### src/rtl/sdr_duc_receive.sv
// Receive-side DUC I/Q parser: strips the 32-bit sequence number from each UDP payload,
// packs 24-bit big-endian I/Q pairs into 48-bit FIFO words and tracks sequence/short/overflow errors.
module sdr_duc_receive #(
  parameter logic [15:0] RX_PORT = 16'd1029,
  parameter int          SAMPLES = 240
) (
  input  logic        rx_clock,
  input  logic        reset_n,
  input  logic        run,
  input  logic        udp_rx_active,
  input  logic [7:0]  udp_rx_data,
  input  logic [15:0] to_port,
  input  logic        fifo_full,
  output logic        fifo_wrreq,
  output logic [47:0] fifo_wdata,
  output logic        seq_error,
  output logic [15:0] seq_err_count,
  output logic [15:0] overflow_count,
  output logic [7:0]  short_count,
  output logic [31:0] last_seq,
  output logic        pkt_done
);

  localparam logic [10:0] LAST_BYTE = 11'(4 + 6 * SAMPLES - 1);

  typedef enum logic [1:0] {
    S_IDLE    = 2'd0,
    S_SEQ     = 2'd1,
    S_DATA    = 2'd2,
    S_DISCARD = 2'd3
  } state_t;

  state_t      state_q;
  logic [10:0] byte_cnt_q;
  logic [2:0]  pair_cnt_q;
  logic [23:0] rx_seq_q;
  logic [39:0] shift_q;
  logic [31:0] expected_seq_q;
  logic        seeded_q;
  logic        active_q;

  logic        wrreq_q;
  logic [47:0] wdata_q;
  logic        seq_error_q;
  logic [15:0] seq_err_count_q;
  logic [15:0] overflow_count_q;
  logic [7:0]  short_count_q;
  logic [31:0] last_seq_q;
  logic        pkt_done_q;

  logic [31:0] seq_word_d;
  logic [47:0] word_d;
  logic        seq_mismatch_d;

  function automatic logic [15:0] sat_inc16(input logic [15:0] v);
    sat_inc16 = (v == 16'hFFFF) ? v : v + 16'd1;
  endfunction

  function automatic logic [7:0] sat_inc8(input logic [7:0] v);
    sat_inc8 = (v == 8'hFF) ? v : v + 8'd1;
  endfunction

  // Candidate sequence number and data word formed with the byte currently on the bus.
  always_comb begin
    seq_word_d     = {rx_seq_q, udp_rx_data};
    word_d         = {shift_q, udp_rx_data};
    seq_mismatch_d = seeded_q && (seq_word_d != expected_seq_q);
  end

  // Packet parser FSM with all status outputs registered.
  always_ff @(posedge rx_clock or negedge reset_n) begin
    if (!reset_n) begin
      state_q          <= S_IDLE;
      byte_cnt_q       <= 11'd0;
      pair_cnt_q       <= 3'd0;
      rx_seq_q         <= 24'd0;
      shift_q          <= 40'd0;
      expected_seq_q   <= 32'd0;
      seeded_q         <= 1'b0;
      active_q         <= 1'b0;
      wrreq_q          <= 1'b0;
      wdata_q          <= 48'd0;
      seq_error_q      <= 1'b0;
      seq_err_count_q  <= 16'd0;
      overflow_count_q <= 16'd0;
      short_count_q    <= 8'd0;
      last_seq_q       <= 32'd0;
      pkt_done_q       <= 1'b0;
    end else begin
      wrreq_q     <= 1'b0;
      seq_error_q <= 1'b0;
      pkt_done_q  <= 1'b0;
      active_q    <= udp_rx_active;
      if (!run) begin
        state_q  <= S_IDLE;
        seeded_q <= 1'b0;
      end else begin
        case (state_q)
          S_IDLE: begin
            // A start needs a low cycle first, so a packet already in flight when run returns is skipped.
            if (udp_rx_active) begin
              if (!active_q && (to_port == RX_PORT)) begin
                state_q    <= S_SEQ;
                rx_seq_q   <= {16'd0, udp_rx_data};
                byte_cnt_q <= 11'd1;
              end else begin
                state_q <= S_DISCARD;
              end
            end else begin
              state_q <= S_IDLE;
            end
          end
          S_SEQ: begin
            if (!udp_rx_active) begin
              short_count_q <= sat_inc8(short_count_q);
              state_q       <= S_IDLE;
            end else begin
              rx_seq_q   <= seq_word_d[23:0];
              byte_cnt_q <= byte_cnt_q + 11'd1;
              if (byte_cnt_q == 11'd3) begin
                seq_error_q <= seq_mismatch_d;
                if (seq_mismatch_d) begin
                  seq_err_count_q <= sat_inc16(seq_err_count_q);
                end else begin
                  seq_err_count_q <= seq_err_count_q;
                end
                expected_seq_q <= seq_word_d + 32'd1;
                last_seq_q     <= seq_word_d;
                seeded_q       <= 1'b1;
                pair_cnt_q     <= 3'd0;
                state_q        <= S_DATA;
              end else begin
                state_q <= S_SEQ;
              end
            end
          end
          S_DATA: begin
            if (!udp_rx_active) begin
              short_count_q <= sat_inc8(short_count_q);
              state_q       <= S_IDLE;
            end else begin
              shift_q    <= word_d[39:0];
              byte_cnt_q <= byte_cnt_q + 11'd1;
              if (pair_cnt_q == 3'd5) begin
                pair_cnt_q <= 3'd0;
                if (fifo_full) begin
                  overflow_count_q <= sat_inc16(overflow_count_q);
                end else begin
                  wrreq_q <= 1'b1;
                  wdata_q <= word_d;
                end
              end else begin
                pair_cnt_q <= pair_cnt_q + 3'd1;
              end
              if (byte_cnt_q == LAST_BYTE) begin
                pkt_done_q <= 1'b1;
                state_q    <= S_DISCARD;
              end else begin
                state_q <= S_DATA;
              end
            end
          end
          S_DISCARD: begin
            if (!udp_rx_active) begin
              state_q <= S_IDLE;
            end else begin
              state_q <= S_DISCARD;
            end
          end
          default: begin
            state_q <= S_IDLE;
          end
        endcase
      end
    end
  end

  assign fifo_wrreq     = wrreq_q;
  assign fifo_wdata     = wdata_q;
  assign seq_error      = seq_error_q;
  assign seq_err_count  = seq_err_count_q;
  assign overflow_count = overflow_count_q;
  assign short_count    = short_count_q;
  assign last_seq       = last_seq_q;
  assign pkt_done       = pkt_done_q;

endmodule

### config.mk
export PLATFORM = asap7
export DESIGN_NAME = sdr_duc_receive
export DESIGN_NICKNAME = d
export VERILOG_FILES = /design/src/rtl/sdr_duc_receive.sv
export SDC_FILE = /design/constraint.sdc
export NUM_CORES = 1
export LEC_CHECK = 0
export ABC_AREA = 1
export CAP_MARGIN = 30
export CELL_PAD_IN_SITES_DETAIL_PLACEMENT = 0
export CELL_PAD_IN_SITES_GLOBAL_PLACEMENT = 1
export CORE_MARGIN = 1
export CORE_UTILIZATION = 25
export CORNER = BC
export CTS_CLUSTER_DIAMETER = 8
export DETAILED_ROUTE_END_ITERATION = 16
export DONT_BUFFER_PORTS = 1
export PLACE_DENSITY_LB_ADDON = 0.1
export REMOVE_ABC_BUFFERS = 1
export SLEW_MARGIN = 20
export SYNTH_ARGS = -nofsm -noshare
export SYNTH_HDL_FRONTEND = slang
export SYNTH_SLANG_ARGS = --single-unit
### constraint.sdc
# times in ps, capacitances in fF
create_clock -name rx_clock -period 258 [get_ports rx_clock]
set_input_delay 77.4 -clock rx_clock [delete_from_list [all_inputs] [get_ports rx_clock]]
set_output_delay 77.4 -clock rx_clock [all_outputs]
set_load 1 [all_outputs]
# Word-level counts from Yosys, hierarchy flattened
# Index checks and enable logic that the tools add are counted.
[word_totals] register_bits=237 in_bits=29 out_inout_bits=123 wordCells=104
[classes] addsub=6 n_eq_ne=20 n_mux=39 bitwise_logic=5 n_reduce_logical=18
[op_table] operator="$mux W24" n=3
[op_table] operator="$pmux W24 S2" n=1
[op_table] operator="$mux W11" n=3
[op_table] operator="$add A16 B1 Y16 const B" n=2
[op_table] operator="$add A32 B1 Y32 const B" n=1
[op_table] operator="$eq A16 B16 Y1 const B" n=2
[op_table] operator="$ne A32 B32 Y1" n=1
[op_table] operator="$pmux W11 S2" n=1
[op_table] operator="$reduce_and A5 Y1" n=4
[op_table] operator="$mux W1" n=18
[op_table] operator="$eq A16 B11 Y1 const B" n=1
[op_table] operator="$mux W2" n=7
[op_table] operator="$mux W3" n=4
[op_table] operator="$reduce_and A6 Y1" n=2
[op_table] operator="$add A11 B1 Y11 const B" n=1
[op_table] operator="$eq A11 B11 Y1 const B" n=1
[op_table] operator="$eq A11 B2 Y1 const B" n=1
[op_table] operator="$ne A2 B2 Y1 const B" n=5
[op_table] operator="$add A8 B1 Y8 const B" n=1
[op_table] operator="$eq A8 B8 Y1 const B" n=1
[op_table] operator="$ne A2 B1 Y1 const B" n=4
[op_table] operator="$pmux W2 S4" n=1
[op_table] operator="$reduce_and A4 Y1" n=2
[op_table] operator="$pmux W3 S2" n=1
[op_table] operator="other kinds (11)" n=20

# Longest topological paths before layout
# Gate-level depths: netlist of run 1.
[logic_depth] ltp_word=6 depth_mapped=11 depth_no_buf=10

# Worst setup path before layout of run 1
# No wires, ideal clock.
[synth_timing] kind="input to register" startpoint="input port udp_rx_data[0]" endpoint="register seq_err_count_q[9] (netlist: seq_err_count[9])" setup_time_ps=15.1 t_arrival_ps=224.8 required_ps=242.9 path_slack_ps=18.1 cell_stages=11 path_buffers=2 path_cell_list="BUFx3 > XOR2x2 > NAND2x1 > NOR2x1 > NAND2x1 > INVx1 > NAND2x1 > OAI21x1 > BUFx6f > OAI21x1 > OAI21x1"
[synth_via] elab_chain_cells=3
[synth_rtl] item="start, declared" line="11" text="input logic [7:0] udp_rx_data,"
[synth_rtl] item="$ne A32 B32 Y1" line="67" text="seq_mismatch_d = seeded_q && (seq_word_d != expected_seq_q);"
[synth_rtl] item="$logic_and A1 B1 Y1" line="67"
[synth_rtl] item="$reduce_and A6 Y1 (no source line)"
[synth_rtl] item="end signal, assigned" line="123" text="seq_err_count_q <= sat_inc16(seq_err_count_q);"
[synth_rtl] item="end signal, assigned" line="125" text="seq_err_count_q <= seq_err_count_q;"
[synth_rtl] item="end, declared" line="45" text="logic [15:0] seq_err_count_q;"
# Every way passes these cells.
# A chain may end at the register's enable or synchronous reset.

# Worst setup path after layout of run 1
[layout_timing] startpoint="register byte_cnt_q[8]" endpoint="register expected_seq_q[3]"
[layout_via] elab_chain_cells=2
[layout_rtl] item="start, declared" line="34" text="logic [10:0] byte_cnt_q;"
[layout_rtl] item="start signal, assigned" line="119" text="byte_cnt_q <= byte_cnt_q + 11'd1;"
[layout_rtl] item="start signal, assigned" line="143" text="byte_cnt_q <= byte_cnt_q + 11'd1;"
[layout_rtl] item="$eq A11 B2 Y1" line="120" text="if (byte_cnt_q == 11'd3) begin"
[layout_rtl] item="$reduce_and A4 Y1 (no source line)"
[layout_rtl] item="end signal, assigned" line="127" text="expected_seq_q <= seq_word_d + 32'd1;"
[layout_rtl] item="end, declared" line="38" text="logic [31:0] expected_seq_q;"
# Every way passes these cells.

==> results of run 1 <==
## metrics by stage
step | util [%] | std cells | cell area, sq um
finish | 29.8 | 1958 | 231
global route | 29.8 | 1958 | 231
CTS | 29.7 | 1957 | 231
detailed placement | 27.7 | 1892 | 215
global placement | 27.6 | 1891 | 214
floorplan | - | 1575 | 200
## repair_timing
action	in CTS	in global routing
setup endpoints to repair	0	1
hold buffers	3	0
endpoints found under the hold margin	26	0
resized for setup	0	1
## critical path, cell delays in order (launching register included)
cell         delay, ps
DFFASRHQNx1         54
NAND2x1             22
NOR2x2              11
NAND2x2             13
NOR2x2              17
NAND2x2             14
NOR2x2              20
BUFx6f              25
BUFx3               19
NOR2x1               8
AO21x1              12
## cells in the final DEF (no fill, tap or decap), types with 4 or more instances in the layout
cell type and count:
NAND2x2 8, OR2x2 6, BUFx6f 14, TIEHIx1 237
DFFASRHQNx1 237, INVx2 11, OA22x2 4, NOR3x1 10
NAND3x2 7, AND2x2 21, BUFx8 8, OR4x1 6
AND4x1 13, BUFx2 4, INVx1 250, BUFx3 42
AOI22x1 8, AOI21x1 27, XOR2x2 62, XNOR2x2 14
INVx3 7, NOR2x1 182, NAND3x1 13, NOR2x2 9
OAI21x1 81, OAI22x1 8, BUFx16f 31, AO21x1 143
NAND2x1 125, BUFx24 4, INVx5 4, OA21x2 11
AND3x1 65, BUFx12 4
## layout make-up
class / instances / area (sq um) / share of cell area, %
Clock buffer: 44 / 12.3 / 5.34
Clock inverter: 18 / 3.18 / 1.38
Inverter: 264 / 11.8 / 5.10
Multi-Input combinational cell: 837 / 88.4 / 38.2
Sequential cell: 237 / 89.8 / 38.9
Tap cell: 258 / 7.52 / 3.26
Tie cell: 237 / 10.4 / 4.49
Timing Repair Buffer: 63 / 7.68 / 3.32
## flip-flops by register name (all words and copies together), names as in the netlist, 11 cells and up
name	flops
last_seq	32
rx_seq_q	24
overflow_count	16
seq_err_count	16
fifo_wdata	48
expected_seq_q	32
shift_q	40
byte_cnt_q	11
## worst max-delay path by stage
stage	to	cells past startpoint	slack, ps
after floorplan	fifo_wdata[0]	5	-195
after global placement	overflow_count[8]	7	16
after detailed placement	overflow_count[8]	7	15
after CTS	overflow_count[15]	1	0.6
after global routing	expected_seq_q[2]	9	2
final	expected_seq_q[3]	10	14
## routing by layer
metal / share of wire [%] / global-route usage, % / wire [um]
M5: 3.6 / 1.64 / 177
M2: 42 / 15.0 / 2040
M6: 0 / 0 / 0
M7: 0 / 0 / 0
M4: 6.3 / 2.21 / 305
M3: 48 / 13.1 / 2350
## cells by family (layout without fill, tap and decap cells)
kind of cell,Yosys count,in the layout,synth area share (%)
simple gates,473,473,23.6
xor+xnor,77,77,6.33
other cells,1,237,0.0224
flops,237,237,46.0
buf+inv,322,389,8.75
compound gates,287,287,15.3
## power groups by stage
| stage | registers [W] | logic [W] | clock network (W) |
|---|---|---|---|
| 2_1_floorplan | 0.00171 | 0.000984 | 0 |
| 3_3_place_gp | 0.00172 | 0.00120 | 0 |
| 3_5_place_dp | 0.00172 | 0.00121 | 0 |
| 4_1_cts | 0.00170 | 0.00122 | 0.00223 |
| 5_1_grt | 0.00171 | 0.00127 | 0.00229 |
| 6_report | 0.00169 | 0.00120 | 0.00218 |
==> results.py, run 1 <==
metrics = {
    "run_status": {
        "status": "finished clean",
    },
    "route": {
        "drt-pass1-iter-count": 4,
        "first_iter_violations": 272,
        "drc": 0,
        "wl_mm": 4.88,
        "vias": 12400,
        "vias_per_cell": 6.33,
        "antenna_left": 0,
        "routedWlPerCell_um": 2.49,
    },
    "critical_path": {
        "critPathLaunch": "byte_cnt_q[8]",
        "required_ps": 312,
        "worstSetupPathType": "register to register",
        "reg2reg_depth": 10,
        "reg2reg_slack_ps": 14,
        "timing.rr.start": "byte_cnt_q[8]",
        "r2r_end": "expected_seq_q[3]",
        "crit_arrival_ps": 298,
        "path_max_fanout": 8,
        "start_kind": "register",
        "critPathCaptureType": "register",
    },
    "pwr": {
        "power.total_w": 0.00508,
        "pwr-share-clk_pct": 43.0,
        "pwr-share-seq_pct": 33.4,
        "total_leakage_power_nw": 123,
        "power.switching_fraction_pct": 32.5,
        "p_comb_share_pct": 23.6,
        "p_switching_w": 0.00165,
        "vdd_drop_max_v": 0.00720,
        "intPower_w": 0.00343,
        "power.density_nw_per_um2": 22000,
    },
    "timing": {
        "slew_headroom_pct": 10.5,
        "finalCritPeriodShare_pct": 94.7,
        "clock_skew_ps": 6.89,
        "drv_slew": 0,
        "whs_ps": 6.87,
        "report.final.hold_viol_count": 0,
        "fin_setup_tns_ps": 0,
        "worst_pin_slew_ps": 286,
        "fmax_mhz": 4090,
        "period_needed_ps": 244,
        "setup_viol": 0,
        "rsz0062_at_grt": "no",
        "fin_ws_ps": 13.7,
    },
    "placement": {
        "pre_cts_slack_ps": 15.0,
        "port_buffers": 0,
        "dp_hpwl_mm": 3.50,
        "gp_congestion": 0.531,
    },
    "global_route": {
        "grt_max_degree": 136,
        "grt_usage_pct": 6.54,
        "grt_overflow_total": 0,
        "grt_pass1_wl_mm": 7.18,
        "grt_pass1_vias": 11600,
    },
    "logic_synthesis": {
        "synth_async_sr_flop_share_pct": 100,
        "synth.area.top_cells": "DFFASRHQNx1, NOR2x1, AO21x1",
        "synthMostInstantiatedCell": "INVx1",
        "synth-seq-cells": 237,
        "syn_area_sq_um": 195,
        "synth_top_area_share_pct": 46.0,
        "seq_area_frac_synth_pct": 46.0,
        "yosysUniqueCellTypes": 40,
        "synth_commonest_cells": "INVx1, DFFASRHQNx1, NOR2x1",
        "syn_inst": 1397,
        "synth-main-ff-cell": "DFFASRHQNx1",
        "ys_warn_count": 1,
        "yosysTopAreaCell": "DFFASRHQNx1",
        "postSynthAreaPerCell_sq_um": 0.140,
    },
    "die": {
        "initial_core_util_pct": 25.2,
        "io_pins": 152,
        "die_h_um": 30.0,
        "die_area_sq_um": 897,
        "rows": 103,
        "dieWidth_um": 30.0,
        "design.core.area_sq_um": 776,
    },
    "finish": {
        "drive_above_1_share_pct": 16.9,
        "antenna-diode-count": 0,
        "fin_nets": 1704,
        "syn_to_final_growth_pct": 18.3,
        "nFillCells": 3700,
    },
    "job": {
        "cap_violations": 0,
    },
    "min_path": {
        "holdPathStages": 1,
        "worstHoldEndpoint": "active_q",
        "worstHoldStart": "udp_rx_active",
        "hold_path_class": "input port to register",
    },
    "clock_tree": {
        "clk_latency_ps": 71,
        "path_clk_slew_ps": 9,
        "post_cts.repair.setup_buffers": 0,
        "htreeDepth": 2,
        "cts_tree": "done",
        "clock_sinks": 237,
        "cts_made_buffers": 35,
        "cts-root-buf": "BUFx8",
        "cts_buffer_depth": 3,
    },
}
(Power assumes the default switching activity.)
==> run 2, diff against run 1 <==
==> constraint.sdc (replaced) <==
# times in ps, capacitances in fF
create_clock -name rx_clock -period 258 [get_ports rx_clock]
set_input_delay 77.4 -clock rx_clock [delete_from_list [all_inputs] [get_ports rx_clock]]
set_output_delay 77.4 -clock rx_clock [all_outputs]
set_load 10 [all_outputs]
==> results.py, run 2 (synthesis results as in run 1) <==
metrics = {
    "run_status": {
        "status": "finished clean",
    },
    "critical_path": {
        "critPathCaptureType": "primary output",
        "slowest_delay_ps": 55,
        "timing.rr.start": "byte_cnt_q[1]",
        "r2r_end": "expected_seq_q[20]",
        "start_kind": "register",
        "worstSetupPathType": "register to primary output",
        "path_cells": "INVx1",
        "reg2reg_depth": 8,
        "path_max_fanout": 3,
        "crit_family": "flip-flops",
        "reg2reg_slack_ps": 12,
        "cp_slowest_cell": "DFFASRHQNx1",
        "crit_arrival_ps": 171,
        "required_ps": 181,
        "path_buf_inv": 1,
    },
    "finish": {
        "drive_above_1_share_pct": 17.9,
        "finalNonFillerCells": 1980,
        "fin_nets": 1726,
        "postLayoutCellArea_sq_um": 232,
        "final_cell_mix": "INVx1, DFFASRHQNx1, TIEHIx1",
        "antenna-diode-count": 0,
        "syn_to_final_growth_pct": 18.6,
        "final_util_pct": 29.8,
        "nFillCells": 3734,
        "mostFrequentLayoutCell": "INVx1",
        "largest_reg_flops": 48,
    },
    "placement": {
        "port_buffers": 0,
        "gp_congestion": 0.536,
        "dpl.cell_count": 1912,
        "place_area_sq_um": 216,
        "dp_hpwl_mm": 3.48,
    },
    "route": {
        "wl_m2_mm": 2.04,
        "wl_mm": 4.88,
        "vias_per_cell": 6.29,
        "drt-pass1-iter-count": 4,
        "first_iter_violations": 280,
        "routedWlPerCell_um": 2.46,
        "m4_length_um": 326,
        "drc": 0,
        "antenna_left": 0,
        "wl_m3_mm": 2.35,
        "vias": 12400,
    },
    "timing": {
        "fmax_mhz": 4020,
        "clock_skew_ps": 6.05,
        "report.final.hold_viol_count": 0,
        "finalCritPeriodShare_pct": 96.4,
        "rsz0062_at_grt": "no",
        "worst_pin_slew_ps": 168,
        "period_needed_ps": 249,
        "drv_slew": 0,
        "setup_viol": 0,
        "slew_headroom_pct": 47.6,
    },
    "die": {
        "initial_core_util_pct": 25.2,
        "dieWidth_um": 30.0,
        "die_area_sq_um": 897,
        "rows": 103,
        "design.core.area_sq_um": 776,
        "die_h_um": 30.0,
        "io_pins": 152,
    },
    "global_route": {
        "grt_pass1_vias": 11500,
        "grt_overflow_total": 0,
        "grt_max_degree": 201,
        "grt_usage_pct": 6.51,
        "grt_pass1_wl_mm": 7.16,
    },
    "pwr": {
        "power.total_w": 0.00541,
        "total_leakage_power_nw": 124,
        "power.density_nw_per_um2": 23300,
        "vdd_drop_max_v": 0.00708,
    },
    "clock_tree": {
        "cts_made_buffers": 35,
        "clk_latency_ps": 68,
        "path_clk_slew_ps": 9,
        "htreeDepth": 2,
        "cts_tree": "done",
        "clock_sinks": 237,
        "cts_buffer_depth": 3,
        "cts-root-buf": "BUFx8",
    },
    "job": {
        "cap_violations": 0,
    },
    "min_path": {
        "hold_path_class": "input port to asynchronous set/reset pin",
    },
}
[run 2: repair_timing]
action	in CTS	in global routing
hold endpoints to repair	18	0
resized for setup	0	0
setup buffers	0	0
hold buffers	4	0
[run 2: layout make-up]
cell class / instances / area (sq um) / share of cell area [%]
Timing Repair Buffer: 85 / 9.24 / 3.99
Clock inverter: 20 / 2.84 / 1.23
Multi-Input combinational cell: 837 / 88.4 / 38.1
Inverter: 264 / 11.8 / 5.08
Tie cell: 237 / 10.4 / 4.47
Clock buffer: 42 / 11.7 / 5.05
Sequential cell: 237 / 89.8 / 38.8
Tap cell: 258 / 7.52 / 3.25
[run 2: worst max-delay path by stage]
stage,start,to,slack [ps],depth (start not counted)
after detailed placement,udp_rx_active,overflow_count[8],16,7
after floorplan,udp_rx_active,fifo_wdata[0],-195,5
final,seq_err_count[8],seq_err_count[8],9,1
after CTS,seq_err_count[8],seq_err_count[8],4,1
after global routing,seq_err_count[10],seq_err_count[10],0.8,1
after global placement,udp_rx_active,overflow_count[8],16,7
[run 2: layer usage]
metal | track usage [%] | up-vias | share of wire, %
M3 | 13.2 | 404 | 48
M7 | 0 | - | 0
M2 | 14.8 | 7181 | 42
M6 | 0 | 0 | 0
M1 | - | 4704 | -
M5 | 1.55 | 0 | 3.4
M4 | 2.25 | 157 | 6.7
[run 2: power breakdown]
part | internal, W | leakage [nW] | switching (W)
Combinational | 0.000567 | 84.2 | 0.00105
Sequential | 0.00148 | 26.7 | 0.000213
Clock | 0.00132 | 13.2 | 0.000773
[run 2: per-stage QoR]
step           hold slack (ps)  setup TNS (ps)  worst slack, ps
2_1_floorplan             35.9          -14565             -195
3_3_place_gp              37.9               0             16.1
3_5_place_dp              38.0               0             16.0
4_1_cts                   3.94               0             3.53
5_1_grt                   3.70               0            0.848
6_report                  8.18               0             9.29
==> run 3, diff against run 2 <==
==> constraint.sdc (replaced) <==
# times in ps, capacitances in fF
create_clock -name rx_clock -period 258 [get_ports rx_clock]
set_input_delay 51.6 -clock rx_clock [delete_from_list [all_inputs] [get_ports rx_clock]]
set_output_delay 51.6 -clock rx_clock [all_outputs]
set_load 10 [all_outputs]
==> results.py, run 3 (synthesis results as in run 1) <==
metrics = {
    "placement": {
        "gp_congestion": 0.541,
        "dp_hpwl_mm": 3.43,
        "pre_cts_slack_ps": 20.4,
        "dpl.cell_count": 1898,
        "port_buffers": 0,
    },
    "timing": {
        "rsz0062_at_grt": "no",
        "whs_ps": 3.33,
        "fmax_mhz": 4080,
        "period_needed_ps": 245,
        "setup_viol": 0,
        "drv_slew": 0,
        "report.final.hold_viol_count": 0,
        "slew_headroom_pct": 30.0,
        "fin_ws_ps": 12.9,
        "finalCritPeriodShare_pct": 95.0,
        "worst_pin_slew_ps": 224,
        "clock_skew_ps": 9.24,
    },
    "finish": {
        "regArea_sq_um": 89.8,
        "final_cell_mix": "INVx1, DFFASRHQNx1, TIEHIx1",
        "final_util_pct": 29.8,
        "largest_reg_flops": 48,
        "antenna-diode-count": 0,
        "mostFrequentLayoutCell": "INVx1",
        "fin_nets": 1734,
        "drive_above_1_share_pct": 18.2,
        "multiInputGateArea_sq_um": 88.4,
        "finalNonFillerCells": 1987,
        "nFillCells": 3720,
        "syn_to_final_growth_pct": 18.6,
    },
    "clock_tree": {
        "clock_sinks": 237,
        "path_clk_slew_ps": 10,
        "cts_resized": 0,
        "htreeDepth": 1,
        "cts-root-buf": "BUFx8",
        "clk_latency_ps": 77,
        "cts_made_buffers": 31,
        "cts_tree": "done",
        "cts_buffer_depth": 3,
    },
    "route": {
        "routedWlPerCell_um": 2.50,
        "wl_mm": 4.97,
        "antenna_left": 0,
        "m4_length_um": 300,
        "wl_m2_mm": 2.06,
        "vias_per_cell": 6.32,
        "wl_m3_mm": 2.46,
        "drt-pass1-iter-count": 3,
        "vias": 12600,
        "drc": 0,
        "first_iter_violations": 206,
    },
    "pwr": {
        "pwr-share-seq_pct": 31.5,
        "vdd_drop_max_v": 0.00821,
        "p_switching_w": 0.00201,
        "intPower_w": 0.00336,
        "power.switching_fraction_pct": 37.5,
        "p_comb_share_pct": 30.5,
        "pwr-share-clk_pct": 38.0,
        "power.density_nw_per_um2": 23200,
        "total_leakage_power_nw": 123,
    },
    "global_route": {
        "grt_pass1_wl_mm": 7.31,
        "grt_usage_pct": 6.60,
        "grt_pass1_vias": 11600,
        "grt_overflow_total": 0,
        "grt_max_degree": 201,
    },
    "die": {
        "io_pins": 152,
        "initial_core_util_pct": 25.2,
        "die_area_sq_um": 897,
        "dieWidth_um": 30.0,
        "rows": 103,
        "die_h_um": 30.0,
        "design.core.area_sq_um": 776,
    },
    "critical_path": {
        "cp_slowest_cell": "DFFASRHQNx1",
        "r2r_end": "seq_err_count[7]",
        "path_buf_inv": 0,
        "crit_path_frequent_cell": "OAI21x1",
        "slowest_delay_ps": 52,
        "crit_family": "simple AND/OR/NAND/NOR gates",
        "reg2reg_depth": 8,
        "start_kind": "register",
        "timing.rr.start": "byte_cnt_q[0]",
        "worstSetupPathType": "register to register",
        "path_cells": "NOR2x1, NAND3x2, NOR2x2, NAND3x2, NOR2x1, OAI21x1, OAI21x1, OAI21x1",
        "required_ps": 314,
        "reg2reg_slack_ps": 13,
        "crit_arrival_ps": 301,
        "path_max_fanout": 14,
        "critPathCaptureType": "register",
    },
    "run_status": {
        "status": "finished clean",
    },
    "job": {
        "cap_violations": 0,
    },
    "min_path": {
        "hold_path_class": "input port to asynchronous set/reset pin",
    },
}
==> run 3: changes by cell type in the layout (fill, tap and decap cells not counted), moves of 3 or more <==
cell / previous run / this run
BUFx6f: 18 / 10
INVx4: 6 / 3
BUFx3: 60 / 55
INVx5: 5 / 2
BUFx12: 3 / 6
BUFx16f: 32 / 28
BUFx2: 6 / 32
==> run 3: through the flow <==
stage	setup TNS, ps	instance area [sq um]	power [W]
floorplan	-12683	200	0.00309
global placement	0	215	0.00333
detailed placement	0	215	0.00333
CTS	0	231	0.00543
global route	0	232	0.00556
finish	0	232	0.00537
==> run 3: power groups by stage <==
stage	logic [W]	registers, W	clock network (W)
detailed placement	0.00162	0.00172	0
global route	0.00171	0.00171	0.00214
floorplan	0.00138	0.00171	0
CTS	0.00165	0.00169	0.00209
finish	0.00164	0.00169	0.00204
global placement	0.00162	0.00171	0
==> run 3: final cells by class <==
| cell class | count | share of cell area [%] |
|---|---|---|
| clock inverter | 15 | 1.10 |
| tap | 258 | 3.25 |
| sequential | 237 | 38.8 |
| timing repair buffer | 97 | 4.19 |
| clock buffer | 42 | 4.95 |
| multi-input combinational | 837 | 38.2 |
| tie | 237 | 4.48 |
| inverter | 264 | 5.09 |
==> run 3: routing by layer <==
metal | part of all wire, % | vias to the layer above | GRT usage [%]
M7 | 0 | - | 0
M6 | 0 | 0 | 0
M5 | 2.9 | 0 | 1.37
M4 | 6.0 | 143 | 1.67
M3 | 49 | 405 | 13.6
M2 | 41 | 7295 | 15.5
M1 | - | 4719 | -
==> run 3: repair_timing <==
action                     4_1_cts  5_1_grt
setup endpoints to repair        1        0
hold endpoints to repair        81        1
hold buffers                    28        1
setup buffers                    1        0
==> run 3: worst max-delay path by stage <==
stage	slack, ps	start	depth (start not counted)	end
2_1_floorplan	-176	state_q[0]	6	fifo_wdata[0]
3_3_place_gp	23	byte_cnt_q[0]	8	seq_err_count[3]
3_5_place_dp	20	byte_cnt_q[0]	8	seq_err_count[1]
4_1_cts	13	byte_cnt_q[0]	8	seq_err_count[7]
5_1_grt	2	byte_cnt_q[0]	8	seq_err_count[5]
6_report	13	byte_cnt_q[0]	8	seq_err_count[7]
